$ cat src/rtl/bus_pkg.sv
// Shared types and constants for the round-robin bus arbiter.
// Optional grant watchdog in bus_rr_arbiter is enabled with `define ARB_TIMEOUT_EN.
package bus_pkg;

  typedef enum logic [1:0] {
    IDLE    = 2'd0,
    GRANT   = 2'd1,
    RELEASE = 2'd2
  } arb_state_t;

  localparam int DEF_NUM_MASTERS = 4;
  localparam int DEF_NUM_SLAVES  = 3;
  localparam int DEF_MAX_HOLD    = 256;

  // Index width for n items; a single item still needs one select bit.
  function automatic int sel_width(input int n);
    int w;
    w = $clog2(n);
    return (w < 1) ? 1 : w;
  endfunction

endpackage

$ cat src/rtl/rr_pick.sv
// Combinational rotate-priority encoder: first set request after index 'last',
// wrapping modulo N.
module rr_pick #(
  parameter int N = 4,
  parameter int W = 2
) (
  input  logic [N-1:0] req,
  input  logic [W-1:0] last,
  output logic [W-1:0] winner,
  output logic         valid
);

  always_comb begin
    int idx;
    logic [W-1:0] sel;
    idx    = 0;
    sel    = '0;
    winner = '0;
    valid  = 1'b0;
    // Scan last+1 .. last+N so the previous owner is checked last.
    for (int k = 1; k <= N; k++) begin
      idx = (int'(last) + k) % N;
      sel = W'(idx);
      if (!valid && req[sel]) begin
        valid  = 1'b1;
        winner = sel;
      end
    end
  end

endmodule

$ cat src/rtl/bus_rr_arbiter.sv
// Round-robin arbiter for the shared serial bus; grants only when all slaves are ready.
// Define ARB_TIMEOUT_EN to add the MAX_HOLD grant watchdog and per-master mask.
module bus_rr_arbiter
  import bus_pkg::*;
#(
  parameter int NUM_MASTERS = DEF_NUM_MASTERS,
  parameter int NUM_SLAVES  = DEF_NUM_SLAVES,
  parameter int MSEL_W      = 2,
  parameter int MAX_HOLD    = DEF_MAX_HOLD
) (
  input  logic                   clk,
  input  logic                   rstn,
  input  logic [NUM_MASTERS-1:0] breq,
  input  logic [NUM_SLAVES-1:0]  sready,
  output logic [NUM_MASTERS-1:0] bgrant,
  output logic [MSEL_W-1:0]      msel,
  output logic                   bus_busy,
  output logic                   timeout
);

  if (MSEL_W != sel_width(NUM_MASTERS)) begin : g_bad_msel_w
    $error("bus_rr_arbiter: MSEL_W must equal max(1, clog2(NUM_MASTERS))");
  end
  if (MAX_HOLD < 1) begin : g_bad_max_hold
    $error("bus_rr_arbiter: MAX_HOLD must be at least 1");
  end

  localparam logic [MSEL_W-1:0] LAST_RST = MSEL_W'(NUM_MASTERS - 1);

  arb_state_t               state, state_nx;
  logic [NUM_MASTERS-1:0]   bgrant_nx;
  logic [MSEL_W-1:0]        msel_nx;
  logic                     busy_nx;
  logic [MSEL_W-1:0]        last, last_nx;
  logic [NUM_MASTERS-1:0]   pick_req;
  logic [MSEL_W-1:0]        pick_winner;
  logic                     pick_valid;
  logic                     all_ready;
  logic                     owner_req;

  assign all_ready = &sready;
  assign owner_req = breq[msel];

`ifdef ARB_TIMEOUT_EN
  localparam int HOLD_W = $clog2(MAX_HOLD + 1);
  localparam logic [HOLD_W-1:0] HOLD_LAST = HOLD_W'(MAX_HOLD - 1);

  logic [HOLD_W-1:0]      hold_cnt, hold_nx;
  logic [NUM_MASTERS-1:0] mask, mask_nx;
  logic                   timeout_nx;

  assign pick_req = breq & ~mask;
`else
  assign pick_req = breq;
  assign timeout  = 1'b0;
`endif

  rr_pick #(
    .N (NUM_MASTERS),
    .W (MSEL_W)
  ) u_pick (
    .req    (pick_req),
    .last   (last),
    .winner (pick_winner),
    .valid  (pick_valid)
  );

  always_ff @(posedge clk or negedge rstn) begin
    if (!rstn) begin
      state    <= IDLE;
      bgrant   <= '0;
      msel     <= '0;
      bus_busy <= 1'b0;
      last     <= LAST_RST;
    end else begin
      state    <= state_nx;
      bgrant   <= bgrant_nx;
      msel     <= msel_nx;
      bus_busy <= busy_nx;
      last     <= last_nx;
    end
  end

`ifdef ARB_TIMEOUT_EN
  always_ff @(posedge clk or negedge rstn) begin
    if (!rstn) begin
      hold_cnt <= '0;
      mask     <= '0;
      timeout  <= 1'b0;
    end else begin
      hold_cnt <= hold_nx;
      mask     <= mask_nx;
      timeout  <= timeout_nx;
    end
  end
`endif

  // A grant always passes GRANT -> RELEASE -> IDLE before the bus changes hands.
  always_comb begin
    state_nx  = state;
    bgrant_nx = bgrant;
    msel_nx   = msel;
    busy_nx   = bus_busy;
    last_nx   = last;
`ifdef ARB_TIMEOUT_EN
    hold_nx    = hold_cnt;
    mask_nx    = mask & breq;
    timeout_nx = 1'b0;
`endif
    case (state)
      IDLE: begin
        if (pick_valid && all_ready) begin
          bgrant_nx              = '0;
          bgrant_nx[pick_winner] = 1'b1;
          msel_nx                = pick_winner;
          busy_nx                = 1'b1;
          state_nx               = GRANT;
`ifdef ARB_TIMEOUT_EN
          hold_nx                = '0;
`endif
        end
      end
      GRANT: begin
        if (!owner_req) begin
          bgrant_nx = '0;
          last_nx   = msel;
          state_nx  = RELEASE;
        end
`ifdef ARB_TIMEOUT_EN
        else if (hold_cnt == HOLD_LAST) begin
          // Watchdog revoke: the stuck owner sits out until it drops its request.
          bgrant_nx     = '0;
          last_nx       = msel;
          state_nx      = RELEASE;
          timeout_nx    = 1'b1;
          mask_nx[msel] = 1'b1;
        end else begin
          hold_nx = hold_cnt + 1'b1;
        end
`endif
      end
      RELEASE: begin
        if (all_ready) begin
          busy_nx  = 1'b0;
          state_nx = IDLE;
        end
      end
      default: begin
        state_nx  = IDLE;
        bgrant_nx = '0;
        busy_nx   = 1'b0;
      end
    endcase
  end

endmodule

$ cat config.mk
export PLATFORM = ihp-sg13g2
export DESIGN_NAME = bus_rr_arbiter
export DESIGN_NICKNAME = d
export VERILOG_FILES = /design/src/rtl/bus_pkg.sv /design/src/rtl/rr_pick.sv /design/src/rtl/bus_rr_arbiter.sv
export SDC_FILE = /design/constraint.sdc
export NUM_CORES = 1
export LEC_CHECK = 0
export BUFFER_PORTS_ARGS = -buffer_cell sg13g2_buf_2
export CORE_AREA = 18 18 81 84
export CTS_CLUSTER_DIAMETER = 50
export DETAILED_ROUTE_END_ITERATION = 10
export DIE_AREA = 0 0 99 102
export GPL_TIMING_DRIVEN = 0
export SYNTH_ARGS = -nofsm -noshare
export SYNTH_HDL_FRONTEND = slang
export SYNTH_HIERARCHICAL = 1
export SYNTH_SLANG_ARGS = --single-unit
$ cat constraint.sdc
create_clock -name clk -period 1.4 [get_ports clk]
set_input_delay 0.07 -clock clk [delete_from_list [all_inputs] [get_ports clk]]
set_output_delay 0.07 -clock clk [all_outputs]
set_load 0.01 [all_outputs]
==> flow_metrics.tcl, run 1 <==
set metrics [dict create \
    rsz0062_at_grt "no" \
    setup.worst_path.end_class "flip-flop" \
    clk_latency_ns 0.16 \
    clock_skew_ns 0.000907 \
    cts_max_level 1 \
    cts_tree "built" \
    ys_seq_area_share_pct 46.2 \
    finish.utilization_pct 33.5 \
    worst_pin_slew_ns 0.387 \
    route.detailed.drc 0 \
    drtPass1Iterations 4 \
    synth_fp_nets 80 \
    path_clk_slew_ns 0.06 \
    cts_buffer_depth 2 \
    fin_crit_sh_pct 83.8 \
    power_leakage_nw 171 \
    finalSetupViolations 0 \
    syn_avg_cell_area_um2 16.4 \
    gp_congestion 0.444 \
    initialDrtViolationCount 33 \
    period_needed_ns 1.17 \
    clock-sinks 11 \
    cts_root_buffer "buf_2" \
    ant_nets 0 \
    synthToLayoutAreaGrowth_pct 15.1 \
    maxSlewHeadroom_pct 84.6 \
    rows 17 \
    finalHoldViolations 0 \
    yosysWarnings 4 \
    yosys-top-cells-area "dfrbpq_1 (46%), mux2_1 (12%), nor2_1 (5.6%)" \
    holdWs_ns 0.106 \
    multiInputGateArea_um2 570 \
    dieArea_um2 10100 \
    synthCells 71 \
    required_ns 1.46 \
    synth_commonest_cells "dfrbpq_1 (11), nor2_1 (9), mux2_1 (8), inv_1 (6), o21ai_1 (6)" \
    hpwl_um 1730 \
    grt_pass1_vias 574 \
    metal3WireLength_um 827 \
    synthDominantCellAreaShare_pct 46.2 \
    start_kind "flip-flop" \
    hp-class "in2async" \
    outcome "completed" \
    ios 17 \
    power_density_nw_per_um2 860 \
    synth_ff_type "dfrbpq_1" \
    ir_drop_mv 4.49 \
    die_w_um 99 \
    grt_first_pass_wirelength_um 3610 \
    synth.most_common_cell "dfrbpq_1" \
    ctsResizeCount 0 \
    ff_latch_area_um2 539 \
    via_per_inst 6.16 \
    grt_antenna_before_repair 0 \
    coreArea_um2 4010 \
    path_class "reg2reg" \
    wl_metal4_um 63 \
    synth_cell_types 22 \
    highest-signal-layer "Metal4" \
    maxClockFrequency_mhz 852 \
    grtUsageTotal_pct 3.24 \
    drv_fanout 0 \
    taps 0 \
    yosys.area.top_type "dfrbpq_1" \
    vias 561 \
    io_buffers 15 \
    wl_per_cell_um 23.8 \
    fillCellCount 268 \
    gr-total-overflow 0 \
    start_util_pct 29.1 \
    final_max_slew_viol_count 0 \
    fin_tns_setup_ns 0 \
    layout-drive-gt1-share_pct 20.9 \
    drt-total-wl_um 2160 \
    cts_buffers 3 \
    synthesis.area_um2 1170 \
    nets 101 \
    synth-seq-cells 11 \
    cp_max_fo 6 \
    hold_buffers 0 \
    cp.arrival_ns 1.23 \
    diodes 0 \
    die_h_um 102 \
    drv_cap 0 \
    post-cts-setup-buffer-count 0 \
    wl_metal2_um 1270 \
    grt_max_degree 9 \
]
## sequential cells by signal (all words and copies together) (netlist names)
| register | cells |
|---|---|
| bgrant | 4 |
| last | 2 |
| msel | 2 |
| state | 2 |
| bus_busy | 1 |
## cells by family (layout without fill, tap and decap cells)
| logic type | Yosys count | count (layout) | share of synthesized area (%) |
|---|---|---|---|
| AOI/OAI and AO/OA | 14 | 14 | 12.0 |
| buffers and inverters | 8 | 28 | 4.35 |
| DFF | 11 | 11 | 46.2 |
| muxes | 9 | 9 | 15.7 |
| other | 1 | 1 | 0.622 |
| and+or+nand+nor | 28 | 28 | 21.2 |
## where the power goes
group | switching [W] | total, W | internal [W]
Combinational | 0.000185 | 0.000388 | 0.000203
Clock | 0.0000657 | 0.000111 | 0.0000450
Sequential | 0.0000709 | 0.000656 | 0.000585
## per-layer routing
layer	GRT usage, %	up-vias
Metal3	4.50	16
Metal2	8.93	248
Metal4	0	0
Metal1	-	297
Metal5	0	-
## area by class of cell
cell class | count | area share, %
tie cells | 1 | 0.541
plain buffers | 1 | 0.541
repair buffers | 16 | 10.7
multi-input cells | 51 | 42.4
flip-flops and latches | 11 | 40.1
clock buffers | 3 | 2.03
clock inverters | 1 | 0.405
inverters | 7 | 3.24
## placed cells by master, fill, tap and decap left out, drive strengths merged
cell	Yosys	layout
a21oi	5	5
mux2	8	8
nor2	9	9
nand3b	1	1
mux4	1	1
nand2b	3	3
and4	1	1
nand3	3	3
o21ai	6	6
a22oi	1	1
a221oi	2	2
tielo	1	1
buf	1	20
dfrbpq	11	11
nand2	4	4
or4	1	1
inv	7	8
nor2b	2	2
and2	1	1
nor3	2	2
nand4	1	1
## metrics by stage
stage	std cells	power (W)	setup slack, ns	instance area [um^2]
2_1_floorplan	71	0.000918	0.319	1170
3_3_place_gp	86	0.00104	0.238	1300
3_5_place_dp	87	0.00105	0.232	1310
4_1_cts	91	0.00117	0.215	1340
5_1_grt	91	0.00124	0.126	1340
6_report	91	0.00115	0.227	1340
## final timing paths
path                        endpoint  slack [ns]  startpoint  cells after the start
hold / removal             bgrant[3]        0.11        rstn                      1
hold reg to reg             bus_busy        0.31    bus_busy                      2
setup / recovery           bgrant[1]        0.23     msel[0]                      4
setup reg to reg           bgrant[1]        0.23     msel[0]                      4
min in group clk             msel[0]        0.15   sready[0]                      3
max in group asynchronous  bgrant[1]        1.01        rstn                      2
## worst max-delay path: stages (launching register included)
cell and delay [ns]:
dfrbpq_1 0.28, mux2_1 0.20, and4_1 0.09, a221oi_1 0.26, mux2_1 0.24
No activity file was read; power rests on OpenSTA's default activity.
==> inputs of run 2 (changes only) <==
==> constraint.sdc (replaced) <==
create_clock -name clk -period 1.2 [get_ports clk]
set_input_delay 0.06 -clock clk [delete_from_list [all_inputs] [get_ports clk]]
set_output_delay 0.06 -clock clk [all_outputs]
set_load 0.01 [all_outputs]
==> run 2 against run 1 <==
Fmax grew 9.0%. Count of clock-buffer cells in the layout is the same. Combinational power grew 25%. Wire length grew 3.5%. Critical path depth grew 3.
==> flow_metrics.tcl, run 2 (synthesis results as in run 1) <==
set metrics [dict create \
    outcome "completed" \
    diodes 0 \
    wl_metal4_um 60 \
    fin_area_um2 1380 \
    path_clk_slew_ns 0.07 \
    ios 17 \
    ff_latch_area_um2 539 \
    power_density_nw_per_um2 1000 \
    crit_top_cell "mux2_1" \
    cp_top_family "multiplexers" \
    setup.worst_path.end_class "flip-flop" \
    largest_reg_flops 4 \
    cts_tree "built" \
    rows 17 \
    start_kind "flip-flop" \
    route.detailed.drc 0 \
    finalSetupViolations 0 \
    worst-path-stages 7 \
    hpwl_um 1730 \
    grt_antenna_before_repair 0 \
    r2r-end "bgrant[2]" \
    crit_buf_inv 2 \
    initialDrtViolationCount 26 \
    nets 105 \
    cp.arrival_ns 1.13 \
    ir_drop_mv 5.23 \
    reg2reg_from "last[1]" \
    cp_max_fo 5 \
    metal3WireLength_um 840 \
    die_h_um 102 \
    path_class "reg2reg" \
    drt-total-wl_um 2240 \
    vias 574 \
    cp_slowest_cell "dfrbpq_1" \
    period_needed_ns 1.08 \
    holdWs_ns 0.0988 \
    start_util_pct 29.1 \
    wl_metal2_um 1340 \
    power_leakage_nw 169 \
    cts_buffers 3 \
    cp_cell_sequence "inv_2 -> mux2_1 -> a22oi_1 -> o21ai_1 -> buf_1 -> nor3_1 -> mux2_1" \
    layout_commonest_cell "buf_2" \
    drv_fanout 0 \
    cp_slowest_stage_delay_ns 0.20 \
    fin_crit_sh_pct 89.7 \
    multiInputGateArea_um2 570 \
    reg2reg_slack_ns 0.12 \
    grt_pass1_vias 574 \
    coreArea_um2 4010 \
    placed_cell_area_um2 1310 \
    drtPass1Iterations 4 \
    cts_max_level 1 \
    grt_first_pass_wirelength_um 3610 \
    taps 0 \
    die_w_um 99 \
    via_per_inst 6.04 \
    clock_skew_ns 0.000824 \
    worst_pin_slew_ns 0.236 \
    gr-total-overflow 0 \
    regMostFlops "bgrant" \
    finish.utilization_pct 34.3 \
    grt_max_degree 9 \
    clk_latency_ns 0.17 \
    wl_per_cell_um 23.6 \
    io_buffers 15 \
    hp-class "in2async" \
    maxSlewHeadroom_pct 90.6 \
    mostFrequentLayoutCells "buf_2 (20), dfrbpq_1 (11), nor2_1 (9)" \
    maxClockFrequency_mhz 929 \
    layout-drive-gt1-share_pct 23.2 \
    ant_nets 0 \
    synthToLayoutAreaGrowth_pct 18.0 \
    fillCellCount 269 \
    rsz0062_at_grt "no" \
    grtUsageTotal_pct 3.24 \
    final_max_slew_viol_count 0 \
    required_ns 1.25 \
    fin_tns_setup_ns 0 \
    cts_root_buffer "buf_2" \
    gp_congestion 0.444 \
    rr_worst_depth 7 \
    dieArea_um2 10100 \
    highest-signal-layer "Metal4" \
    finalHoldViolations 0 \
    clock-sinks 11 \
    drv_cap 0 \
    cts_buffer_depth 2 \
]
## run 2: changes by cell type in the layout (fill, tap and decap cells not counted)
cell   previous run  this run
buf_1             2         4
buf_2            18        20
inv_1             7         6
inv_2             0         1
## run 2: final cells by class
class / instances / share of cell area, %
flip-flops and latches: 11 / 39.1
multi-input cells: 51 / 41.4
tie cells: 1 / 0.527
inverters: 7 / 3.29
clock buffers: 3 / 1.98
plain buffers: 1 / 0.527
repair buffers: 20 / 12.8
clock inverters: 1 / 0.395
## run 2: metal layers
layer	track usage, %	vias to the layer above
Metal2	8.93	251
Metal3	4.50	17
Metal5	0	-
Metal1	-	306
Metal4	0	0
## run 2: worst max path at each step
| stage | from | end |
|---|---|---|
| detailed placement | msel[0] | bgrant[3] |
| global route | last[1] | bgrant[2] |
| global placement | msel[0] | bgrant[1] |
| floorplan | msel[0] | bgrant[0] |
| finish | last[1] | bgrant[2] |
| CTS | msel[0] | bgrant[1] |
## run 2: report_power, final
part           total (W)  internal [W]  switching, W
clock network   0.000131     0.0000525     0.0000784
logic           0.000485      0.000257      0.000228
registers       0.000766      0.000682     0.0000844
total            0.00138      0.000992      0.000391
## run 2: through the flow
stage	setup slack, ns	std cells	total power [W]
2_1_floorplan	0.119	71	0.00107
3_3_place_gp	0.0381	86	0.00122
3_5_place_dp	0.0319	87	0.00123
4_1_cts	0.0155	91	0.00136
5_1_grt	0.00354	95	0.00148
6_report	0.124	95	0.00138
## run 2: what timing repair did
action                                  4_1_cts  5_1_grt
endpoints found under the setup margin        0        5
resized for setup                             0        1
hold buffers                                  0        0
endpoints found under the hold margin         0        0
setup buffers                                 0        4
==> inputs of run 3 (changes only) <==
--- a/config.mk
+++ b/config.mk
@@ -5,7 +5,9 @@
 export SDC_FILE = /design/constraint.sdc
 export NUM_CORES = 1
 export LEC_CHECK = 0
-export BUFFER_PORTS_ARGS = -buffer_cell sg13g2_buf_2
+export ABC_AREA = 1
+export BUFFER_PORTS_ARGS = -buffer_cell sg13g2_buf_4
+export CAP_MARGIN = 20
 export CORE_AREA = 18 18 81 84
 export CTS_CLUSTER_DIAMETER = 50
 export DETAILED_ROUTE_END_ITERATION = 10
==> run 3 against run 2 <==
Final area is 36% higher. Highest routed layer unchanged. Total power is 48% higher. Critical path depth is 4 higher. Non-clock buffer count is 6 higher. First-iteration DRC count is 150% higher. Critical endpoint is now msel[0]. Clock power is 4% lower. Count of clock-buffer cells in the layout stayed put. Critical path type unchanged. Setup slack worse by 0.18 ns. The flow now finishes with violations (setup timing). Combinational power is 130% higher.
==> flow_metrics.tcl, run 3 <==
set metrics [dict create \
    required_ns 1.25 \
    synth-seq-cells 11 \
    reg2reg_from "last[0]" \
    die_w_um 99 \
    synth_ff_type "dfrbpq_1" \
    via_per_inst 5.14 \
    maxSlewHeadroom_pct 90.6 \
    clockPowerShare_pct 6.1 \
    finish.utilization_pct 46.7 \
    ios 17 \
    synth_fp_nets 128 \
    largest_reg_flops 4 \
    mostFrequentLayoutCells "nand2_1 (30), nand2_2 (19), buf_4 (15)" \
    path_class "reg2reg" \
    synth_cell_types 23 \
    dieArea_um2 10100 \
    final_max_slew_viol_count 0 \
    setup.worst_path.end_class "flip-flop" \
    drt-total-wl_um 2730 \
    outcome "finished, violations left" \
    drv_fanout 0 \
    power_switching_w 0.000780 \
    synthToLayoutAreaGrowth_pct 25.1 \
    finalSetupViolations 8 \
    grt_max_degree 9 \
    cts_max_level 1 \
    start_util_pct 37.4 \
    yosysWarnings 4 \
    syn_avg_cell_area_um2 12.6 \
    swShare_pct 38.1 \
    grt_antenna_before_repair 0 \
    cp_max_fo 8 \
    clock-sinks 11 \
    yosys-top-cells-area "dfrbpq_1 (36%), nand2_1 (18%), nand2_2 (8.0%)" \
    initialDrtViolationCount 64 \
    internal_power_w 0.00127 \
    drtPass1Iterations 4 \
    seqPwrFrac_pct 39.7 \
    clock_skew_ns 0.00118 \
    io_buffers 15 \
    gp_congestion 0.470 \
    yosys.area.top_type "dfrbpq_1" \
    vias 760 \
    hp-class "in2async" \
    cts_buffers 3 \
    regMostFlops "bgrant" \
    cp_slowest_cell "dfrbpq_2" \
    rows 17 \
    die_h_um 102 \
    finalHoldViolations 0 \
    synthCells 119 \
    synthesis.area_um2 1500 \
    period_needed_ns 1.26 \
    power_density_nw_per_um2 1090 \
    coreArea_um2 4010 \
    rsz0062_at_grt "yes" \
    worst_pin_slew_ns 0.237 \
    cp.arrival_ns 1.31 \
    ant_nets 0 \
    cts_tree "built" \
    layout_commonest_cell "nand2_1" \
    violations "setup timing" \
    taps 0 \
    gr-total-overflow 0 \
    grt_first_pass_wirelength_um 4570 \
    drv_cap 0 \
    placed_cell_area_um2 1730 \
    synth_commonest_cells "nand2_1 (38), nand3_1 (12), dfrbpq_1 (11), inv_1 (11), nand2_2 (11)" \
    ys_seq_area_share_pct 36.0 \
    cp_slowest_stage_delay_ns 0.21 \
    hpwl_um 2160 \
    rr_worst_depth 11 \
    r2r-end "msel[0]" \
    fin_ws_ns -0.0588 \
    route.detailed.drc 0 \
    grt_pass1_vias 776 \
    diodes 0 \
    hold_buffers 0 \
    cts_root_buffer "buf_2" \
    ir_drop_mv 11.3 \
    cp_cell_sequence "inv_4 -> buf_16 -> inv_8 -> nand2_2 -> nand2_2 -> nor2_2 -> nand3_1 -> nor2_1 -> nor3_2 -> nand2_2 -> mux2_2" \
    power_w 0.00205 \
    synth.most_common_cell "nand2_1" \
    grtUsageTotal_pct 3.99 \
    fillCellCount 268 \
    start_kind "flip-flop" \
    maxClockFrequency_mhz 794 \
    fin_area_um2 1870 \
    nets 158 \
    crit_top_cell "nand2_2" \
    path_clk_slew_ns 0.06 \
    synthDominantCellAreaShare_pct 36.0 \
    clk_latency_ns 0.16 \
    wl_per_cell_um 18.4 \
    fin_crit_sh_pct 105 \
    layout-drive-gt1-share_pct 38.5 \
    combPwrFrac_pct 54.2 \
    reg2reg_slack_ns -0.06 \
    cts_buffer_depth 2 \
    power_leakage_nw 141 \
]
-- run 3: cell types whose count changed after synthesis, sizes merged, moves of 4 or more --
cell	before	now
a21oi	5	1
nand2	4	49
nand3	3	12
mux2	8	1
nor2	9	15
inv	7	14
-- run 3: power by group through the flow --
stage | Clock (W) | Sequential, W | Combinational (W)
after floorplan | 0 | 0.000811 | 0.000691
after global placement | 0 | 0.000811 | 0.000936
after detailed placement | 0 | 0.000815 | 0.000975
after CTS | 0.000131 | 0.000814 | 0.00107
after global routing | 0.000140 | 0.000833 | 0.00123
final | 0.000126 | 0.000814 | 0.00111
-- run 3: cell families after synthesis --
family / share of synthesized area (%)
xor+xnor: 1.94
flops: 36.0
simple gates: 47.0
mux: 1.33
other cells: 0.484
buf+inv: 9.93
compound gates: 3.39
-- run 3: worst max path at each step --
stage / from / end / slack (ns) / depth (start not counted)
finish: last[0] / msel[0] / -0.06 / 11
global route: last[0] / msel[0] / -0.15 / 11
CTS: last[0] / bgrant[3] / -0.03 / 14
detailed placement: last[0] / bgrant[3] / -0.32 / 15
global placement: last[0] / bgrant[3] / -0.03 / 14
floorplan: last[0] / bgrant[1] / 0.08 / 14
-- run 3: repair_timing --
| item | CTS | global route |
|---|---|---|
| gates resized for setup | 15 | 6 |
| pin swaps | 11 | 9 |
| setup buffers | 5 | 4 |
| endpoints found under the setup margin | 9 | 8 |
-- run 3: final cells by class --
class	instances	area, um^2	area share (%)
multi-input combinational	91	844	45.0
sequential	11	541	28.8
timing repair buffer	26	337	18.0
inverter	14	105	5.61
clock buffer	3	27.2	1.45
buffer	1	7.26	0.387
tie	1	7.26	0.387
clock inverter	1	5.44	0.290
-- run 3: routing by layer --
layer,GRT usage [%],vias to the layer above,wire [um]
Metal1,-,431,-
Metal2,11.6,323,1740
Metal3,4.94,6,957
Metal4,0.141,0,32
Metal5,0,-,0
-- run 3: per-stage QoR --
step / worst slack (ns) / cells / setup TNS (ns) / hold slack [ns]
final: -0.0588 / 148 / -0.242 / 0.0855
after global routing: -0.155 / 148 / -1.11 / 0.0770
after CTS: -0.0324 / 144 / -0.0503 / 0.0817
after detailed placement: -0.324 / 136 / -2.49 / 0.255
after global placement: -0.0304 / 134 / -0.0822 / 0.279
after floorplan: 0.0845 / 119 / 0 / 0.157
-- run 3: critical path: cells and delay by family (launching register included) --
kind	cells	cell delay [ns]
simple gates	7	0.62
flops	1	0.21
mux	1	0.19
buf+inv	3	0.14
